File: src/rtl/tdm_demux.sv
// ---------------------------------------------------------------------------
// tdm_demux
//
// Receive end of a select-counter-driven N:1 time-division link. Serial bits
// arrive one per valid cycle. Slot k of a frame holds bit k of the far-end
// word. The block rebuilds the word, presents it on a registered parallel
// output, and flags frames that are aborted by an early frame_start.
//
// Parameters
//   N  slots per frame and width of Y (N >= 2, any value)
//   P  width of the slot counter / demux select
//
// Ports
//   clk          rising-edge clock
//   rst_n        asynchronous active-low reset
//   din          serial data bit
//   din_valid    din carries a slot bit this cycle
//   frame_start  current valid bit is slot 0 (ignored unless din_valid)
//   Y            last completed word, bit k = slot-k bit
//   y_valid      one-cycle pulse, Y has just been updated
//   slot         index of the next expected slot
//   busy         a frame is in progress
//   frame_err    one-cycle pulse, the frame in progress was aborted
// ---------------------------------------------------------------------------
module tdm_demux #(
    parameter int N = 4,
    parameter int P = $clog2(N)
) (
    input  logic         clk,
    input  logic         rst_n,
    input  logic         din,
    input  logic         din_valid,
    input  logic         frame_start,
    output logic [N-1:0] Y,
    output logic         y_valid,
    output logic [P-1:0] slot,
    output logic         busy,
    output logic         frame_err
);

    typedef enum logic {
        IDLE = 1'b0,
        RECV = 1'b1
    } state_t;

    // The counter wraps at N-1 explicitly, so non-power-of-two N never
    // lets it reach N.
    localparam logic [P-1:0] LAST_SLOT = P'(N - 1);

    state_t         state_q, state_d;
    logic [P-1:0]   slot_q, slot_d;
    logic [N-1:0]   shift_q, shift_d;
    logic [N-1:0]   y_q, y_d;
    logic           y_valid_q, y_valid_d;
    logic           frame_err_q, frame_err_d;

    // Shift-register write port: one bit per valid cycle.
    logic           wr_en;
    logic [P-1:0]   wr_idx;

    // ---------------------------------------------------------------
    // State and datapath registers
    // ---------------------------------------------------------------
    always_ff @(posedge clk or negedge rst_n) begin
        if (!rst_n) begin
            state_q     <= IDLE;
            slot_q      <= '0;
            shift_q     <= '0;
            y_q         <= '0;
            y_valid_q   <= 1'b0;
            frame_err_q <= 1'b0;
        end else begin
            state_q     <= state_d;
            slot_q      <= slot_d;
            shift_q     <= shift_d;
            y_q         <= y_d;
            y_valid_q   <= y_valid_d;
            frame_err_q <= frame_err_d;
        end
    end

    // ---------------------------------------------------------------
    // Next-state logic
    // ---------------------------------------------------------------
    always_comb begin
        state_d = state_q;
        unique case (state_q)
            IDLE: begin
                if (din_valid && frame_start) begin
                    state_d = RECV;
                end
            end
            RECV: begin
                // A mid-frame frame_start restarts the frame and stays in RECV.
                if (din_valid && !frame_start && (slot_q == LAST_SLOT)) begin
                    state_d = IDLE;
                end
            end
            default: state_d = IDLE;
        endcase
    end

    // ---------------------------------------------------------------
    // Output / datapath next values
    // ---------------------------------------------------------------
    always_comb begin
        slot_d      = slot_q;
        y_d         = y_q;
        y_valid_d   = 1'b0;
        frame_err_d = 1'b0;
        wr_en       = 1'b0;
        wr_idx      = slot_q;

        if (din_valid) begin
            if (frame_start) begin
                // Start of a frame; in RECV this also aborts the partial word,
                // leaving Y untouched.
                frame_err_d = (state_q == RECV);
                wr_en       = 1'b1;
                wr_idx      = '0;
                slot_d      = P'(1);
            end else if (state_q == RECV) begin
                if (slot_q == LAST_SLOT) begin
                    // Last slot goes straight to Y; every bit of Y is rewritten,
                    // so stale shift_q bits from an aborted frame never leak out.
                    y_d       = {din, shift_q[N-2:0]};
                    y_valid_d = 1'b1;
                    slot_d    = '0;
                end else begin
                    wr_en  = 1'b1;
                    slot_d = slot_q + P'(1);
                end
            end
            // Valid bits in IDLE without frame_start are dropped silently.
        end
    end

    // Per-bit demux into the shift register.
    genvar gi;
    generate
        for (gi = 0; gi < N; gi++) begin : g_shift
            assign shift_d[gi] = (wr_en && (wr_idx == P'(gi))) ? din : shift_q[gi];
        end
    endgenerate

    assign Y         = y_q;
    assign y_valid   = y_valid_q;
    assign slot      = slot_q;
    assign busy      = (state_q == RECV);
    assign frame_err = frame_err_q;

endmodule

File: config.mk
export PLATFORM = ihp-sg13g2
export DESIGN_NAME = tdm_demux
export DESIGN_NICKNAME = d
export VERILOG_FILES = /design/src/rtl/tdm_demux.sv
export SDC_FILE = /design/constraint.sdc
export NUM_CORES = 1
export LEC_CHECK = 0
export ABC_CLOCK_PERIOD_IN_PS = 1100
export BUFFER_PORTS_ARGS = -buffer_cell sg13g2_buf_2
export CORE_AREA = 18 18 81 84
export CTS_BUF_LIST = sg13g2_buf_4 sg13g2_buf_8
export DETAILED_ROUTE_END_ITERATION = 7
export DIE_AREA = 0 0 99 102
export PLACE_DENSITY = 0.52
export SLEW_MARGIN = 20
export SYNTH_ARGS = -nofsm -noshare
export SYNTH_HDL_FRONTEND = slang
export SYNTH_SLANG_ARGS = --single-unit
File: constraint.sdc
create_clock -name clk -period 1.1 [get_ports clk]
set_input_delay 0 -clock clk [delete_from_list [all_inputs] [get_ports clk]]
set_output_delay 0 -clock clk [all_outputs]
set_load 0.01 [all_outputs]
; ---- Word-level counts from Yosys, hierarchy flattened
; Index checks and enable logic that the tools add are counted.
[op_classes]
add_sub_neg = 1
n_eq_ne = 3
mux = 18
bitwise_logic = 2
n_reduce_logical = 11
[op_table]
columns = cell, count
row1 = 1-bit two-way mux, 12
row2 = 2-bit two-way mux, 5
row3 = 1-bit logical AND, 6
row4 = "2-bit == test, second input constant", 2
row5 = 4-bit AND reduction, 1
row6 = "2-bit by 1-bit adder with 2-bit output, second input constant", 1
row7 = "2-bit by 1-bit == test with 1-bit output, second input constant", 1
row8 = 2-bit zero test, 1
row9 = 1-bit NOT, 2
row10 = 1-bit one-hot mux with 2 select lines, 1
row11 = 2-bit AND reduction, 1
row12 = 2-bit nonzero test, 1
row13 = 1-bit zero test, 1
[word_totals]
register_bits = 12
in_bits = 5
word_cells = 43

; ---- Depth between registers and ports, before layout
; Gate-level depths: netlist of the first run.
[logic_depth]
depth_word = 6
depth_mapped = 3
depth_no_buf = 3

; ---- Least setup slack after synthesis of the first run
; No wires, ideal clock.
[synth_timing]
path_kind = reg-to-reg
start = reg state_q (netlist: busy)
end = reg y_q[0] (netlist: Y[0])
arrival_time_ns = 0.732
setup_slack_ns = 0.246
stages_incl_launch_ff = 4
path_cell_list = dfrbpq_1 -> nand3_1 -> nor3_2 -> mux2_1
[synth_via]
elab_chain_len = 1
[synth_rtl]
columns = element, line_no
row1 = from (decl), 50  ; state_t state_q, state_d;
row2 = from (signal assigned), 73  ; state_q <= state_d;
row3 = 4-bit AND reduction (no line), n/a
row4 = to (signal assigned), 76  ; y_q <= y_d;
row5 = to (decl), 53  ; logic [N-1:0] y_q, y_d;
; No other way between the ends.
; A chain may end at the register's enable or synchronous reset.

; ---- Worst setup path after layout of the first run
[layout_timing]
start = reg state_q (netlist: busy)
end = reg y_q[2] (netlist: Y[2])
; Same word-level chain as after synthesis.

==> results of run 1 <==
-- power by group through the flow --
stage / Sequential [mW] / Clock (mW) / Combinational (mW)
finish: 0.864 / 0.187 / 0.265
global route: 0.884 / 0.206 / 0.297
CTS: 0.868 / 0.192 / 0.272
detailed placement: 0.875 / 0 / 0.272
global placement: 0.872 / 0 / 0.277
floorplan: 0.879 / 0 / 0.137
-- cell type report --
type	instances	area, um^2	area share
flip-flops and latches	12	587.9	0.5501
multi-input cells	24	290.3	0.2716
repair buffers	14	125.2	0.1171
clock buffers	3	43.55	0.04075
inverters	4	21.77	0.02037
-- registers in the layout, summed over array words and instances, names as in the netlist --
register and count:
Y 4, busy 1, frame_err 1, shift_q 3, slot 2, y_valid 1
-- synthesized netlist by cell type --
cell type | number | area share
sg13g2_nor3_2 | 1 | 0.018
sg13g2_nor2b_1 | 1 | 0.010
sg13g2_dfrbpq_1 | 12 | 0.65
sg13g2_mux2_1 | 7 | 0.14
sg13g2_nand3_1 | 2 | 0.020
sg13g2_nand4_1 | 1 | 0.012
sg13g2_nor3_1 | 2 | 0.020
sg13g2_nand2b_1 | 3 | 0.030
sg13g2_o21ai_1 | 3 | 0.030
sg13g2_nand2_1 | 2 | 0.016
sg13g2_a22oi_1 | 2 | 0.024
sg13g2_inv_1 | 4 | 0.024
-- metrics by stage --
step	total power, mW	setup WS [ps]
after CTS	1.332	156.0
after floorplan	1.016	246.1
final	1.316	172.7
after global placement	1.149	219.6
after detailed placement	1.146	176.1
after global routing	1.387	103.0
-- cell families after synthesis --
group                  Yosys count  synth area share
AND/OR/NAND/NOR                 12            0.1270
flip-flops                      12            0.6533
multiplexers                     7            0.1411
AO/OA/AOI/OAI                    5           0.05436
buffers and inverters            4           0.02420
-- per-layer routing --
layer	GRT usage	part of all wire	vias up
Metal1	-	-	185
Metal2	0.04560	0.45	152
Metal3	0.04051	0.55	0
Metal4	0	0	0
Metal5	0	0	-
-- final timing paths --
check	to	slack (ps)	start
hold reg to reg	Y[0]$_DFFE_PN0P_	320	Y[0]$_DFFE_PN0P_
setup / recovery	Y[2]$_DFFE_PN0P_	170	busy$_DFF_PN0_
max in group asynchronous	Y[0]$_DFFE_PN0P_	780	rst_n
min in group clk	frame_err$_DFF_PN0_	30	frame_start
hold / removal	busy$_DFF_PN0_	30	rst_n
setup reg to reg	Y[2]$_DFFE_PN0P_	170	busy$_DFF_PN0_
-- critical path: stages (launching register included) --
cell and delay (ps):
sg13g2_dfrbpq_1 270, sg13g2_nand3_1 130, sg13g2_nor3_2 210, sg13g2_mux2_1 210
==> flow_summary.toml, run 1 <==
[outcome]
status = "completed"

[clock_tree]
cts_repair_resize_count = 0
post_cts_hold_buffer_count = 0
cts.sinks = 12
h-tree-depth = 1
cts_tree = "built"
tritoncts.num_buffers = 3
post-cts-setup-buffers = 0
clk_root_buffer_cell = "sg13g2_buf_4"
clockBufferDepth = 2
cts_clock_pin_slew_for_the_worst_setup_and_hold_paths_ps = 40
clk_latency_worst_skew_pair_ps = 170

[power_and_ir_drop]
clkPwrFrac = 0.142
switching_power_mw = 0.2643
power-per-cell-area_nw_per_um2 = 1231
sw_frac_of_total = 0.2009
ir_worst_vdd_mv = 3.881
share_comb_of_total_power = 0.201
internal_dissipation_mw = 1.051
power.static_leakage_nw = 186.4
power_frac_seq = 0.657

[routing]
dr_wl_metal4_um = 0
metal3WireLength_um = 782
routed_metal2_length_um = 643
final_antenna_net_count = 0
overall_routed_net_length_mm = 1.426
dr_total_vias = 337
drt-vias-per-instance = 5.912
routed_wire_length_per_instance_um = 25.02
drc_errors = 0
drtIter0Drc = 29
detailedRoute.firstPassIterationCount = 3

[sta]
setup_tns_ps = 0
finalHoldViolations = 0
timing.slew.headroom = 0.9075
fin_crit_sh = 0.8430
rsz0062_at_grt = "false"
fin_hold_ws_ps = 32.10
tightestPinTransition_ps = 232.0
fanout_violations = 0
finalClockSkew_ps = 2.396
fmax_mhz = 1078
final_period_minus_worst_setup_slack_ps = 927.3
drv_slew = 0
final-setup-viol-count = 0

[finish]
final_cell_mix = "13 x sg13g2_buf_2, 12 x sg13g2_dfrbpq_1, 7 x sg13g2_mux2_1"
fraction_of_final_layout_cells_with_drive_strength_greater_than_1 = 0.2982
area.growth.synth_to_final_pct = 18.75
finish.instance_area_um2 = 1069
antenna-diode-count = 0
total_nets_final = 64
fillCellCount = 281
leading_cell_type_in_the_layout_fill_and_taps_excluded = "sg13g2_buf_2"
post-route-util = 0.2665
finish.cell_count_without_fillers = 57

[setup_path]
worst_ep_required_time_ps = 1160
ff2ff_path_depth = 3
worstSetupEndpointType = "register"
crit_arrival_ps = 980
worstSetupStartpointType = "register"
crit_fanout = 8
crit_type = "register to register"

[floorplan]
std_cell_rows = 17
coreArea_um2 = 4010
design.portCount = 14
n_tap_cell = 0
initial_utilization = 0.2244
die_width_um = 99
dieHeight_um = 102
dieArea_um2 = 10100

[global_route]
wire_length_of_the_first_global_routing_pass_mm = 2.340
number_of_antenna_violations_at_the_first_check_in_global_routing = 0
grt_overflow_total = 0
grt_start_max_net_pins = 9
first_global_vias = 384
total_global_routing_track_utilization = 0.02149

[logic_synthesis]
synth_seq_cells = 12
synth_cell_types = 12
synthesis.instances = 40
synth_fp_nets = 45
ys_seq_area_frac = 0.6533
syn_avg_cell_area_um2 = 22.50
post_synth_instance_area_um2 = 899.9
synthesis.yosys.warnings = 1

[place]
placedCellCount = 54
dp.final_hpwl_mm = 1.169
gp_congestion = 0.4952
place.port_buffers = 13
placed_instance_area_um2 = 1025

[min_path]
min_path_type = "input port to async pin"

[job]
drv_cap = 0
(Power assumes the default switching activity.)
==> run 2: changes to the inputs <==
--- a/config.mk
+++ b/config.mk
@@ -5,7 +5,7 @@
 export SDC_FILE = /design/constraint.sdc
 export NUM_CORES = 1
 export LEC_CHECK = 0
-export ABC_CLOCK_PERIOD_IN_PS = 1100
+export ABC_CLOCK_PERIOD_IN_PS = 1000
 export BUFFER_PORTS_ARGS = -buffer_cell sg13g2_buf_2
 export CORE_AREA = 18 18 81 84
 export CTS_BUF_LIST = sg13g2_buf_4 sg13g2_buf_8
==> constraint.sdc (replaced) <==
create_clock -name clk -period 1 [get_ports clk]
set_input_delay 0 -clock clk [delete_from_list [all_inputs] [get_ports clk]]
set_output_delay 0 -clock clk [all_outputs]
set_load 0.01 [all_outputs]
==> run 2 against run 1 <==
  * Wire length increased by 6.2%
  * Utilization increased by 0.18 points
  * Critical path depth unchanged
  * Global-route usage increased by 0.18 points
  * First-iteration DRC count increased by 24%
  * Largest cell class unchanged
  * Largest power group unchanged
==> flow_summary.toml, run 2 (same netlist as run 1, synthesis figures left out) <==
[sta]
setup_tns_ps = 0
timing.slew.headroom = 0.9074
finalClockSkew_ps = 0.9598
fin_crit_sh = 0.8743
final_period_minus_worst_setup_slack_ps = 874.3
finalHoldViolations = 0
fmax_mhz = 1144
final-setup-viol-count = 0
rsz0062_at_grt = "false"
drv_slew = 0
fanout_violations = 0
tightestPinTransition_ps = 232.1

[finish]
antenna-diode-count = 0
fraction_of_final_layout_cells_with_drive_strength_greater_than_1 = 0.2931
leading_cell_type_in_the_layout_fill_and_taps_excluded = "sg13g2_buf_2"
area.growth.synth_to_final_pct = 19.56
finish.cell_count_without_fillers = 58
total_nets_final = 65
final_cell_mix = "13 x sg13g2_buf_2, 12 x sg13g2_dfrbpq_1, 7 x sg13g2_mux2_1"
largest_register_ff_count = 4

[setup_path]
worstSetupEndpointType = "register"
worst_ep_required_time_ps = 1060
worstSetupStartpointType = "register"
crit_arrival_ps = 930
crit_type = "register to register"
regToRegSetupSlack_ps = 130
ff2ff_path_depth = 3
crit_fanout = 6

[routing]
dr_wl_metal4_um = 6
detailedRoute.firstPassIterationCount = 4
routed_metal2_length_um = 678
dr_total_vias = 335
drt-vias-per-instance = 5.776
drtIter0Drc = 36
overall_routed_net_length_mm = 1.515
metal3WireLength_um = 830
drc_errors = 0
final_antenna_net_count = 0
routed_wire_length_per_instance_um = 26.12

[floorplan]
initial_utilization = 0.2244
dieArea_um2 = 10100
std_cell_rows = 17
dieHeight_um = 102
coreArea_um2 = 4010
n_tap_cell = 0
design.portCount = 14
die_width_um = 99

[clock_tree]
clockBufferDepth = 2
cts.sinks = 12
clk_root_buffer_cell = "sg13g2_buf_4"
post_cts_hold_buffer_count = 0
clk_latency_worst_skew_pair_ps = 170
cts_tree = "built"
h-tree-depth = 1
cts_repair_resize_count = 0
post-cts-setup-buffers = 0
tritoncts.num_buffers = 3
cts_clock_pin_slew_for_the_worst_setup_and_hold_paths_ps = 40

[place]
placedCellCount = 55
place.port_buffers = 13
dp.final_hpwl_mm = 1.199
gp_congestion = 0.4959

[global_route]
first_global_vias = 368
number_of_antenna_violations_at_the_first_check_in_global_routing = 0
grt_overflow_total = 0
total_global_routing_track_utilization = 0.02326
grt_start_max_net_pins = 8
wire_length_of_the_first_global_routing_pass_mm = 2.433

[power_and_ir_drop]
power.static_leakage_nw = 188.1
sw_frac_of_total = 0.2039
share_comb_of_total_power = 0.210
power_frac_seq = 0.646
switching_power_mw = 0.2970
clkPwrFrac = 0.144
power-per-cell-area_nw_per_um2 = 1354
ir_worst_vdd_mv = 2.638
internal_dissipation_mw = 1.160

[job]
drv_cap = 0

[min_path]
worstHoldPathCells = 2
min_path_type = "input port to register"

[outcome]
status = "completed"
==> run 2: power groups by stage <==
stage               sequential [mW]  combinational, mW  clock [mW]
floorplan                     0.967              0.150           0
global placement              0.950              0.314           0
detailed placement            0.953              0.311           0
CTS                           0.943              0.313       0.220
global route                  0.960              0.343       0.239
finish                        0.941              0.306       0.210
==> run 2: final timing paths <==
kind                                      from                 to
min in group asynchronous                rst_n   Y[1]$_DFFE_PN0P_
min                                frame_start  y_valid$_DFF_PN0_
min reg2reg                   Y[0]$_DFFE_PN0P_   Y[0]$_DFFE_PN0P_
max                        slot[1]$_DFFE_PN0P_   Y[2]$_DFFE_PN0P_
max reg2reg                slot[1]$_DFFE_PN0P_   Y[2]$_DFFE_PN0P_
max in group asynchronous                rst_n     busy$_DFF_PN0_
==> run 2: routing by layer <==
layer / vias up / global-route usage / part of all wire
Metal5: - / 0 / 0
Metal3: 2 / 0.04459 / 0.55
Metal4: 0 / 0 / 0.0040
Metal2: 145 / 0.04843 / 0.45
Metal1: 188 / - / -
==> run 2: worst max-delay path, stage by stage (launching register included) <==
cell             delay (ps)
sg13g2_dfrbpq_1         230
sg13g2_nand3_1          110
sg13g2_nor3_2           210
sg13g2_mux2_1           210
==> run 2: area by class of cell <==
type	instances	area [um^2]
Fill cell	271	2934
Sequential cell	12	587.9
Multi-Input combinational cell	24	290.3
Timing Repair Buffer	15	132.5
Clock buffer	3	43.55
Inverter	4	21.77
==> run 2: per-stage QoR <==
step                hold slack (ps)    util  instance area, um^2  setup WS [ps]  total power [mW]
global placement              217.4  0.2575                 1032          133.4             1.264
global route                  43.82  0.2683                 1076          44.18             1.542
floorplan                     92.67       -                899.9          146.1             1.117
detailed placement            225.8  0.2575                 1032          107.6             1.264
CTS                           41.23  0.2683                 1076          95.42             1.476
finish                        38.54  0.2683                 1076          125.7             1.457
==> run 3: changes to the inputs <==
--- a/config.mk
+++ b/config.mk
@@ -6,12 +6,12 @@
 export NUM_CORES = 1
 export LEC_CHECK = 0
 export ABC_CLOCK_PERIOD_IN_PS = 1000
-export BUFFER_PORTS_ARGS = -buffer_cell sg13g2_buf_2
 export CORE_AREA = 18 18 81 84
 export CTS_BUF_LIST = sg13g2_buf_4 sg13g2_buf_8
 export DETAILED_ROUTE_END_ITERATION = 7
 export DIE_AREA = 0 0 99 102
-export PLACE_DENSITY = 0.52
+export DONT_BUFFER_PORTS = 1
+export PLACE_DENSITY = 0.48
 export SLEW_MARGIN = 20
 export SYNTH_ARGS = -nofsm -noshare
 export SYNTH_HDL_FRONTEND = slang
==> run 3 against run 2 <==
  * Clock power shrank 4%
  * Non-clock buffer count shrank 6
  * Cell area shrank 2.9%
  * Clock-buffer cell count is the same
  * Critical endpoint is now Y[1]$_DFFE_PN0P_
  * Combinational power shrank 25%
  * Utilization shrank 0.77 points
  * Highest routed layer is now Metal3
==> flow_summary.toml, run 3 (same netlist as run 1, synthesis figures left out) <==
[sta]
final-setup-viol-count = 0
fanout_violations = 0
finalHoldViolations = 0
rsz0062_at_grt = "false"
tightestPinTransition_ps = 263.4
setup_tns_ps = 0
timing.final.ws_setup_ps = 95.62
final_period_minus_worst_setup_slack_ps = 904.4
fmax_mhz = 1106
timing.slew.headroom = 0.8950
finalClockSkew_ps = 2.803
drv_slew = 0
fin_crit_sh = 0.9044

[setup_path]
worst_path_largest_cell_delay_ps = 240
worstSetupEndpointType = "register"
worstSetupStartpointType = "register"
critical_path.slowest_cell = "sg13g2_nor3_2"
crit_fanout = 6
timing.critical_path.cells = "nand3_1 > nor3_2 > mux2_1"
critical_path_buf_inv_count = 0
crit_type = "register to register"
worst_ep_required_time_ps = 1050
crit_arrival_ps = 960
timing.critical_path.max_delay_family = "simple AND/OR/NAND/NOR gates"

[global_route]
number_of_antenna_violations_at_the_first_check_in_global_routing = 0
total_global_routing_track_utilization = 0.02409
wire_length_of_the_first_global_routing_pass_mm = 2.412
first_global_vias = 349
grt_start_max_net_pins = 13
grt_overflow_total = 0

[floorplan]
die_width_um = 99
dieHeight_um = 102
initial_utilization = 0.2244
design.portCount = 14
dieArea_um2 = 10100
n_tap_cell = 0
std_cell_rows = 17
coreArea_um2 = 4010

[finish]
leading_cell_type_in_the_layout_fill_and_taps_excluded = "sg13g2_dfrbpq_1"
fraction_of_final_layout_cells_with_drive_strength_greater_than_1 = 0.07692
finish.cell_count_without_fillers = 52
area.growth.synth_to_final_pct = 16.13
largest_register_ff_count = 4
final_cell_mix = "12 x sg13g2_dfrbpq_1, 7 x sg13g2_mux2_1, 5 x sg13g2_buf_1"
total_nets_final = 59
finish.instance_area_um2 = 1045
post-route-util = 0.2606
antenna-diode-count = 0

[routing]
metal3WireLength_um = 712
routed.top_layer = "Metal3"
drc_errors = 0
final_antenna_net_count = 0
dr_wl_metal4_um = 0
routed_metal2_length_um = 839
detailedRoute.firstPassIterationCount = 2
dr_total_vias = 322
drtIter0Drc = 27
drt-vias-per-instance = 6.192
overall_routed_net_length_mm = 1.552
routed_wire_length_per_instance_um = 29.85

[place]
placed_instance_area_um2 = 921.7
gp_congestion = 0.4608
placedCellCount = 43
place.port_buffers = 0
dp.final_hpwl_mm = 1.138
place_worst_setup_slack_ps = 94.61

[power_and_ir_drop]
share_comb_of_total_power = 0.166
clkPwrFrac = 0.144
power_frac_seq = 0.690
internal_dissipation_mw = 1.116
ir_worst_vdd_mv = 5.612
power-per-cell-area_nw_per_um2 = 1334
sw_frac_of_total = 0.1993
switching_power_mw = 0.2779
power.static_leakage_nw = 190.0

[clock_tree]
h-tree-depth = 1
clockBufferDepth = 2
clk_root_buffer_cell = "sg13g2_buf_4"
cts_repair_resize_count = 0
cts_clock_pin_slew_for_the_worst_setup_and_hold_paths_ps = 40
tritoncts.num_buffers = 3
clk_latency_worst_skew_pair_ps = 170
cts.sinks = 12
cts_tree = "built"

[outcome]
status = "completed"

[job]
drv_cap = 0

[min_path]
min_path_type = "input port to register"
run 3: final cells by class:
cell class,count,area [um^2]
Sequential cell,12,587.9
Fill cell,273,2965
Multi-Input combinational cell,24,290.3
Inverter,4,21.77
Clock buffer,3,43.55
Timing Repair Buffer,9,101.6
run 3: power by group through the flow:
stage                     Combinational (mW)  Sequential, mW  Clock (mW)
after floorplan                        0.150           0.967           0
after global placement                 0.215           0.977           0
after detailed placement               0.214           0.980           0
after CTS                              0.236           0.970       0.212
after global routing                   0.262           0.983       0.238
final                                  0.231           0.962       0.201
run 3: repair_timing:
action                    in CTS  in global routing
setup buffers                  0                  0
hold endpoints to repair      21                  0
hold buffers                   4                  0
run 3: worst paths after layout:
path                                              from                endpoint  slack (ps)  cells after the start
min in group asynchronous                        rst_n  shift_q[2]$_DFFE_PN0P_         470                      2
worst min register to register  shift_q[0]$_DFFE_PN0P_  shift_q[0]$_DFFE_PN0P_         320                      1
max in group asynchronous                        rst_n        Y[1]$_DFFE_PN0P_         410                      2
worst min-delay path                       frame_start     slot[1]$_DFFE_PN0P_          10                      3
worst max register to register     slot[1]$_DFFE_PN0P_        Y[1]$_DFFE_PN0P_         100                      3
worst max-delay path               slot[1]$_DFFE_PN0P_        Y[1]$_DFFE_PN0P_         100                      3
run 3: worst min-delay path, delay by kind of cell:
kind	cells	cell delay, ps
AND/OR/NAND/NOR	2	90
AO/OA/AOI/OAI	1	60
run 3: metrics by stage:
| step | hold WS, ps | total power, mW |
|---|---|---|
| final | 10.93 | 1.394 |
| after global routing | 12.69 | 1.483 |
| after CTS | 10.48 | 1.418 |
| after floorplan | 92.67 | 1.117 |
| after global placement | 102.8 | 1.192 |
| after detailed placement | 103.2 | 1.194 |
run 3: metal layers:
metal | GRT usage | up-vias
Metal5 | 0 | -
Metal4 | 0 | 0
Metal3 | 0.04274 | 0
Metal2 | 0.05454 | 146
Metal1 | - | 176
